--- src/rtl/int_arbiter_pkg.sv ---
// int_arbiter_pkg: register offsets, one-hot state encodings and helpers shared by the interrupt arbiter.
package int_arbiter_pkg;
   localparam logic [7:0] INT_ARB_PENDING  = 8'h00;
   localparam logic [7:0] INT_ARB_ENABLE   = 8'h04;
   localparam logic [7:0] INT_ARB_EDGE_CFG = 8'h08;
   localparam logic [7:0] INT_ARB_CLAIM    = 8'h0C;
   localparam logic [7:0] INT_ARB_COMPLETE = 8'h10;
   localparam logic [7:0] INT_ARB_STATUS   = 8'h14;
   typedef enum logic [3:0] {
      S_IDLE    = 4'b0001,
      S_REQ     = 4'b0010,
      S_CLAIM   = 4'b0100,
      S_SERVICE = 4'b1000
   } state_e;
   // Software sees the state as a 2-bit index rather than the one-hot code
   function automatic logic [1:0] state_idx(input logic [3:0] s);
      return {s[3] | s[2], s[3] | s[1]};
   endfunction
endpackage

--- src/rtl/int_src_sync.sv ---
// int_src_sync: 2-flop synchroniser for one interrupt line plus rising-edge detect on the synchronised level.
module int_src_sync (
   input  logic clk,
   input  logic rst_n,
   input  logic src_i,
   output logic level_o,
   output logic rise_o
);
   logic [2:0] sync_q, sync_d;
   always_comb sync_d = {sync_q[1:0], src_i};
   always_ff @(posedge clk) sync_q <= !rst_n ? 3'b000 : sync_d;
   assign level_o = sync_q[1];
   assign rise_o  = sync_q[1] & ~sync_q[2];
endmodule

--- src/rtl/int_arbiter.sv ---
// int_arbiter: fixed-priority interrupt arbiter with request/taken/claim/complete handshake and register port.
// Optional service watchdog enabled by defining INT_ARB_TIMEOUT_EN.
module int_arbiter
   import int_arbiter_pkg::*;
#(
   parameter int NUM_SRC     = 8,
   parameter int TIMEOUT_CYC = 1024
) (
   input  logic               clk,
   input  logic               rst_n,
   input  logic [NUM_SRC-1:0] src_i,
   input  logic               int_taken_i,
   input  logic               req_i,
   input  logic               we_i,
   input  logic [7:0]         addr_i,
   input  logic [31:0]        wdata_i,
   output logic [31:0]        rdata_o,
   output logic               ack_o,
   output logic               int_o,
   output logic [4:0]         int_id_o
);
   logic [NUM_SRC-1:0] lvl, rise, elig;
   logic [NUM_SRC-1:0] pend_q, pend_d, en_q, en_d, edge_q, edge_d;
   logic [31:0]        elig32, clr, rd_val, rdata_q, rdata_d;
   state_e             state_q, state_d;
   logic [4:0]         id_q, id_d, win;
   logic               int_q, int_d, ack_q, ack_d, to_q, to_d;
   logic               wr, rd, claim_rd, complete, unused_w;
`ifdef INT_ARB_TIMEOUT_EN
   logic [31:0]        cnt_q, cnt_d;
`endif

   for (genvar i = 0; i < NUM_SRC; i++) begin : g_src
      int_src_sync u_sync (.clk(clk), .rst_n(rst_n), .src_i(src_i[i]), .level_o(lvl[i]), .rise_o(rise[i]));
   end

   assign wr       = req_i & we_i;
   assign rd       = req_i & ~we_i;
   assign claim_rd = rd && addr_i == INT_ARB_CLAIM;
   assign complete = wr && addr_i == INT_ARB_COMPLETE && wdata_i[4:0] == id_q + 5'd1;
   assign elig     = pend_q & en_q;
   assign elig32   = 32'(elig);
   assign unused_w = ^{wdata_i, clr, elig32, 32'(TIMEOUT_CYC)};

   always_comb begin
      win = '0;
      for (int i = NUM_SRC - 1; i >= 0; i--) if (elig[i]) win = 5'(i);
      state_d = state_q;
      id_d    = id_q;
      clr     = (wr && addr_i == INT_ARB_PENDING) ? wdata_i : '0;
      to_d    = to_q & ~(wr && addr_i == INT_ARB_STATUS && wdata_i[7]);
      case (state_q)
         S_IDLE: if (|elig) begin
            state_d = S_REQ;
            id_d    = win;
         end
         // taken beats withdrawal when both happen in the same cycle
         S_REQ: state_d = int_taken_i ? S_CLAIM : elig32[id_q] ? S_REQ : S_IDLE;
         S_CLAIM: if (claim_rd) begin
            state_d  = S_SERVICE;
            clr[id_q] = 1'b1;
         end
         S_SERVICE: if (complete) state_d = S_IDLE;
         default: state_d = S_IDLE;
      endcase
`ifdef INT_ARB_TIMEOUT_EN
      cnt_d = '0;
      if (state_q == S_SERVICE && state_d == S_SERVICE) begin
         cnt_d = cnt_q + 32'd1;
         if (cnt_q == 32'(TIMEOUT_CYC - 1)) begin
            state_d = S_IDLE;
            to_d    = 1'b1;
            cnt_d   = '0;
         end
      end
`else
      to_d = 1'b0;
`endif
      // a fresh edge outranks a clear landing in the same cycle
      pend_d  = (edge_q & (rise | (pend_q & ~clr[NUM_SRC-1:0]))) | (~edge_q & lvl);
      en_d    = (wr && addr_i == INT_ARB_ENABLE) ? wdata_i[NUM_SRC-1:0] : en_q;
      edge_d  = (wr && addr_i == INT_ARB_EDGE_CFG) ? wdata_i[NUM_SRC-1:0] : edge_q;
      int_d   = state_q == S_REQ && state_d == S_REQ;
      rd_val  = addr_i == INT_ARB_PENDING  ? 32'(pend_q) :
                addr_i == INT_ARB_ENABLE   ? 32'(en_q) :
                addr_i == INT_ARB_EDGE_CFG ? 32'(edge_q) :
                addr_i == INT_ARB_CLAIM    ? ((state_q == S_CLAIM || state_q == S_SERVICE) ? 32'(id_q) + 32'd1 : '0) :
                addr_i == INT_ARB_STATUS   ? {24'b0, to_q, id_q, state_idx(state_q)} : '0;
      rdata_d = rd ? rd_val : '0;
      ack_d   = req_i;
   end

   always_ff @(posedge clk) begin
      if (!rst_n) begin
         state_q <= S_IDLE;
         id_q    <= '0;
         pend_q  <= '0;
         en_q    <= '0;
         edge_q  <= '0;
         int_q   <= 1'b0;
         ack_q   <= 1'b0;
         rdata_q <= '0;
         to_q    <= 1'b0;
`ifdef INT_ARB_TIMEOUT_EN
         cnt_q   <= '0;
`endif
      end else begin
         state_q <= state_d;
         id_q    <= id_d;
         pend_q  <= pend_d;
         en_q    <= en_d;
         edge_q  <= edge_d;
         int_q   <= int_d;
         ack_q   <= ack_d;
         rdata_q <= rdata_d;
         to_q    <= to_d;
`ifdef INT_ARB_TIMEOUT_EN
         cnt_q   <= cnt_d;
`endif
      end
   end

   assign int_o    = int_q;
   assign int_id_o = id_q;
   assign ack_o    = ack_q;
   assign rdata_o  = rdata_q;
endmodule

--- config.mk ---
export PLATFORM = asap7
export DESIGN_NAME = int_arbiter
export DESIGN_NICKNAME = d
export VERILOG_FILES = /design/src/rtl/int_arbiter_pkg.sv /design/src/rtl/int_src_sync.sv /design/src/rtl/int_arbiter.sv
export SDC_FILE = /design/constraint.sdc
export NUM_CORES = 1
export LEC_CHECK = 0
export BUFFER_PORTS_ARGS = -buffer_cell BUFx4_ASAP7_75t_R
export CORE_MARGIN = 2
export CORE_UTILIZATION = 59
export CORNER = BC
export CTS_BUF_LIST = BUFx8_ASAP7_75t_R
export CTS_CLUSTER_DIAMETER = 25
export DETAILED_ROUTE_END_ITERATION = 8
export GPL_TIMING_DRIVEN = 0
export PLACE_DENSITY = 0.87
export REMOVE_ABC_BUFFERS = 1
export SYNTH_ARGS = -nofsm -noshare
export SYNTH_HDL_FRONTEND = slang
export SYNTH_SLANG_ARGS = --single-unit
--- constraint.sdc ---
# times in ps, capacitances in fF
create_clock -name clk -period 480 [get_ports clk]
set_input_delay 144 -clock clk [delete_from_list [all_inputs] [get_ports clk]]
set_output_delay 144 -clock clk [all_outputs]
set_load 1 [all_outputs]
==> qor.csv, run 1 <==
stage,metric,value,unit
run_status,status,"complete, no violations",
floorplanning,I/O pins,92,
power,PD cells,7844,nW/um2
yosys,ys flop type,DFFHQNx1,
clock_network,Worst-Skew Late Latency,41,ps
sta,number of hold violations in the final report,0,
worst_hold_path,HP Class,register to register,
detailed_routing,number of DRC markers in iteration 0,73,
setup_path,path depth of the worst reg2reg path,5,
sta,RSZ-0062 raised after global routing,no,
floorplanning,Initial Util,0.6203,
yosys,synthesized instance count,371,
detailed_routing,iteration count of the initial detailed-routing pass,4,
placement,Placed Cells incl. Taps,457,
power,P_leak,0.03428,uW
setup_path,crit path kind,input port to register,
setup_path,CP required,511,ps
worst_hold_path,WHS Path Cells,1,
power,Max rail drop VDD,0.002302,V
yosys,sequential area share after synthesis,0.3945,
clock_network,H-tree Lvls,3,
sta,setup violators final,0,
floorplanning,Die ar.,169.6,um2
sta,Peak Freq,3.182,GHz
detailed_routing,Vias,3346,
final_layout,Final Instance Area,53.55,um2
final_layout,share of cells above drive strength 1,0.3619,
sta,Slew HR,0.5548,
floorplanning,Die W,13.02,um
sta,worst-margin pin slew,142.5,ps
placement,gp weighted congestion,0.6002,
placement,Placement Setup Slack,124.0,ps
clock_network,worst-case clock buffer depth,2,
clock_network,TritonCTS clock tree,built,
clock_network,clk sinks,65,
clock_network,Num CTS Buffers,9,
global_route,vias in the first global route,3043,
final_layout,# nets final,457,
detailed_routing,number of remaining DRC errors,0,
placement,Detail Placement HPWL,731,um
detailed_routing,vias per cell,7.074,
sta,post-route clock period utilization,0.6548,
final_layout,Finished Layout Cells,473,
final_layout,Area Overhead vs Synth,11.47,%
sta,Slew Limit Fails,0,
global_route,pin count of the biggest net entering global routing,42,
sta,worst hold slack,33.16,ps
yosys,Ys Warns,1,
flow_run,maxcap violations,0,
sta,final setup TNS,0,ps
sta,Worst Clk Skew,2.434,ps
final_layout,FILL cells,426,
clock_network,CTS resizes,0,
detailed_routing,Wirelength per Cell,2.030,um
floorplanning,Core ar.,77.45,um2
placement,Placed Instance Area,51.38,um2
floorplanning,Die Height,13.02,um
clock_network,Root Driver,BUFx8,
yosys,Avg Inst Size Synth,0.1295,um2
yosys,Synth Register Bits,65,
setup_path,Critical Path AT,345,ps
setup_path,crit-path max FO,16,
detailed_routing,final WL,960,um
clock_network,"Reg clk slew, reported paths",13,ps
global_route,GRT Overall Usage,0.06903,
clock_network,cts hold-fix bufs,0,
global_route,Congestion Overflow GR,0,
final_layout,diode count,0,
clock_network,postcts setup bufs,0,
setup_path,crit path launch type,input port,
sta,final worst path period need,314.3,ps
setup_path,Crit. End Element,register,
yosys,post-synthesis cell type count,38,
global_route,first-pass GRT wire length,1501,um
floorplanning,row cnt,32,
sta,Final WS setup,165.7,ps
yosys,Post-Syn Area,48.04,um2
detailed_routing,"antenna viol nets, final",0,
placement,buffers added on ports,41,
yosys,ys async rst share,0,
==> cells in the mapped netlist, types with 4 or more instances <==
cell type / n / area [um2]
OA21x2: 16 / 1.633
DFFHQNx1: 65 / 18.95
XNOR2x2: 4 / 0.6415
NAND2x1: 36 / 3.149
OA211x2: 30 / 3.499
OR2x2: 10 / 0.8748
OR3x1: 16 / 1.400
AOI21x1: 6 / 0.6998
OR4x1: 4 / 0.4082
OAI22x1: 8 / 1.166
INVx1: 24 / 1.050
NOR2x1: 34 / 2.974
BUFx2: 39 / 2.843
AND2x2: 18 / 1.575
AO21x1: 21 / 1.837
AND3x1: 6 / 0.5249
==> cell type report <==
| cell class | instances | area [um2] | share of cell area |
|---|---|---|---|
| Clock buffer | 10 | 1.750 | 0.03267 |
| Clock inverter | 6 | 0.4228 | 0.007895 |
| Inverter | 25 | 1.108 | 0.02069 |
| Multi-Input combinational cell | 236 | 24.13 | 0.4506 |
| Sequential cell | 65 | 18.95 | 0.3539 |
| Tap cell | 64 | 1.866 | 0.03485 |
| Tie cell | 26 | 1.137 | 0.02124 |
| Timing Repair Buffer | 41 | 4.184 | 0.07814 |
==> per-layer routing <==
metal	wire [um]	vias to the layer above	track usage
M1	-	1290	-
M2	372	1786	0.1541
M3	446	232	0.1313
M4	111	38	0.03165
M5	29	0	0.01999
M6	0	0	0
M7	0	-	0
==> final timing paths <==
check	startpoint	end	slack, ps
max	addr_i[1]	edge_q[3]	166
min	g_src[5].u_sync.sync_q[0]	g_src[5].u_sync.sync_q[1]	33
max reg2reg	int_id_o[0]	state_q[0]	278
min reg2reg	g_src[5].u_sync.sync_q[0]	g_src[5].u_sync.sync_q[1]	33
==> power breakdown <==
| part | switching [uW] | internal (uW) | leakage, uW |
|---|---|---|---|
| Clock | 80.6 | 99.4 | 0.00180 |
| Combinational | 15.2 | 14.0 | 0.0219 |
| Sequential | 2.67 | 208 | 0.0106 |
| Total | 98.5 | 322 | 0.0343 |
==> layout by cell type, fill, tap and decap left out, types with 4 or more instances in the layout <==
cell type  instances
NAND2x1           36
BUFx4             41
AO21x1            21
OA211x2           30
OAI22x1            8
AND2x2            18
OR2x2             10
NOR2x1            34
TIELOx1           26
OR3x1             16
BUFx8             10
OA21x2            16
XNOR2x2            4
AOI21x1            6
DFFHQNx1          65
INVx1             26
AND3x1             6
OR4x1              4
==> per-stage QoR <==
step                power (uW)  utilization
floorplan                230.8            -
global placement         245.3       0.6634
detailed placement       245.8       0.6634
CTS                      420.2       0.6915
global route             429.7       0.6915
finish                   420.1       0.6915
==> worst max-delay path, stage by stage <==
cell     delay [ps]
BUFx4            16
OR5x2            46
OR2x2            29
OR3x1            63
NAND2x1          20
OA211x2          22
==> sequential cells by signal, summed over array words and instances, names as in the netlist <==
register and flops:
state_q 4, en_q 8, rdata_o 8, pend_q 8, edge_q 8, int_id_o 3
g_src.u_sync.sync_q 24, ack_o 1, int_o 1
==> kinds of logic after synthesis <==
family                 count (synthesis)  share of synthesized area
buffers and inverters                 69                     0.1023
other                                  1                  0.0009105
XOR/XNOR                               7                    0.02337
flip-flops                            65                     0.3945
AND/OR/NAND/NOR                      137                     0.2607
AO/OA/AOI/OAI                         92                     0.2182
Note: power is estimated with default switching activity, not from simulation.
==> inputs of run 2 (changes only) <==
Settings changed: CORE_UTILIZATION 59 to 56, PLACE_DENSITY 0.87 to 0.84.
Clock period 480 ps to 320 ps, I/O delays scaled along.
==> qor.csv, run 2 (synthesized netlist as in run 1, its figures left out) <==
stage,metric,value,unit
detailed_routing,number of DRC markers in iteration 0,125,
sta,Worst Clk Skew,2.906,ps
placement,buffers added on ports,41,
sta,Slew Limit Fails,0,
final_layout,Register Area,18.95,um2
final_layout,area occupied by multi-input gates,24.13,um2
clock_network,worst-case clock buffer depth,2,
power,Final Power,627.5,uW
sta,setup violators final,0,
clock_network,clk sinks,65,
final_layout,Area Overhead vs Synth,11.53,%
floorplanning,Die Height,13.26,um
clock_network,cts hold-fix bufs,0,
final_layout,register name with the most flops,g_src.u_sync.sync_q,
setup_path,critical-path cell list,"INVx1, BUFx4",
clock_network,postcts setup bufs,0,
clock_network,CTS resizes,0,
global_route,pin count of the biggest net entering global routing,42,
sta,final setup TNS,0,ps
setup_path,CP required,224,ps
detailed_routing,number of remaining DRC errors,0,
setup_path,crit path kind,register to output pin,
setup_path,CP max-delay cell,DFFHQNx1,
setup_path,crit-path max FO,11,
setup_path,worst setup path start,int_id_o[1],
detailed_routing,Vias,3330,
sta,RSZ-0062 raised after global routing,no,
setup_path,Critical Path AT,170,ps
detailed_routing,iteration count of the initial detailed-routing pass,4,
sta,Slew HR,0.5543,
sta,number of hold violations in the final report,0,
floorplanning,Core ar.,81.79,um2
setup_path,crit-path max cell delay,66,ps
clock_network,H-tree Lvls,3,
detailed_routing,Wirelength per Cell,2.038,um
final_layout,diode count,0,
setup_path,CP top delay family,flip-flops,
clock_network,Num CTS Buffers,9,
sta,worst-margin pin slew,142.6,ps
placement,Detail Placement HPWL,725.9,um
detailed_routing,final WL,968,um
clock_network,TritonCTS clock tree,built,
global_route,vias in the first global route,3017,
placement,gp weighted congestion,0.5938,
floorplanning,Initial Util,0.5873,
global_route,GRT Overall Usage,0.06590,
detailed_routing,"antenna viol nets, final",0,
final_layout,"commonest non-fill, non-tap cell in the layout",DFFHQNx1,
global_route,Congestion Overflow GR,0,
sta,final worst path period need,266.2,ps
worst_hold_path,HP Class,register to register,
clock_network,Root Driver,BUFx8,
clock_network,"Reg clk slew, reported paths",13,ps
clock_network,Worst-Skew Late Latency,41,ps
setup_path,Crit. End Element,output pin,
final_layout,# nets final,457,
detailed_routing,vias per cell,7.011,
floorplanning,row cnt,33,
flow_run,maxcap violations,0,
floorplanning,Die W,13.26,um
sta,Peak Freq,3.757,GHz
setup_path,crit path launch type,register,
power,Max rail drop VDD,0.002875,V
final_layout,share of cells above drive strength 1,0.3643,
global_route,first-pass GRT wire length,1503,um
worst_hold_path,min-delay src,g_src[4].u_sync.sync_q[0],
final_layout,FILL cells,435,
sta,post-route clock period utilization,0.8317,
floorplanning,Die ar.,175.9,um2
final_layout,max reg flops,24,
final_layout,"commonest cells after routing, fill and taps aside","DFFHQNx1, BUFx4, NAND2x1",
run_status,status,"complete, no violations",
power,PD cells,11710,nW/um2
setup_path,Bufs and invs on worst path,2,
power,P_leak,0.03425,uW
floorplanning,I/O pins,92,
setup_path,launch point of the worst reg-to-reg path,int_id_o[1],
run 2: changes by cell type in the layout (fill, tap and decap cells not counted):
cell / previous run / this run
BUFx8: 10 / 9
INVx6: 0 / 1
INVx1: 26 / 25
INVx3: 0 / 1
run 2: final timing paths:
path                               end  slack, ps  cells past startpoint
max                        int_id_o[1]         54                      2
min          g_src[4].u_sync.sync_q[1]         32                      1
max reg2reg                 state_q[0]        117                      5
min reg2reg  g_src[4].u_sync.sync_q[1]         32                      1
run 2: worst reg2reg max path, stage by stage, from the launching register on:
cell      delay (ps)
DFFHQNx1          66
INVx1             36
OA211x2           30
OA33x2            31
AO221x1           23
AO21x1            16
run 2: layer usage:
metal / routed length, um / share of wire / up-vias / global-route usage
M1: - / - / 1290 / -
M2: 362 / 0.37 / 1725 / 0.1441
M3: 446 / 0.46 / 268 / 0.1252
M4: 119 / 0.12 / 47 / 0.02918
M5: 39 / 0.040 / 0 / 0.02394
M6: 0 / 0 / 0 / 0
M7: 0 / 0 / - / 0
run 2: power by group:
group          total (uW)  internal (uW)  switching (uW)  leakage, uW
clock                 268            139             129      0.00178
sequential            316            312            3.97       0.0106
combinational        43.8           21.0            22.8       0.0219
run 2: stage by stage:
stage	utilization	std cells	worst slack (ps)	instance area [um2]	hold slack, ps
after floorplan	-	352	47.93	45.33	32.84
after global placement	0.6289	459	13.22	51.44	32.91
after detailed placement	0.6289	459	10.24	51.44	33.16
after CTS	0.6551	475	56.61	53.58	32.67
after global routing	0.6551	475	51.72	53.58	32.49
final	0.6551	475	53.84	53.58	31.70
run 2: final cells by class:
type / count / area share
Multi-Input combinational cell: 236 / 0.4503
Sequential cell: 65 / 0.3537
Timing Repair Buffer: 41 / 0.07810
Tap cell: 66 / 0.03592
Clock buffer: 9 / 0.02939
Tie cell: 26 / 0.02122
Inverter: 25 / 0.02068
Clock inverter: 7 / 0.01061
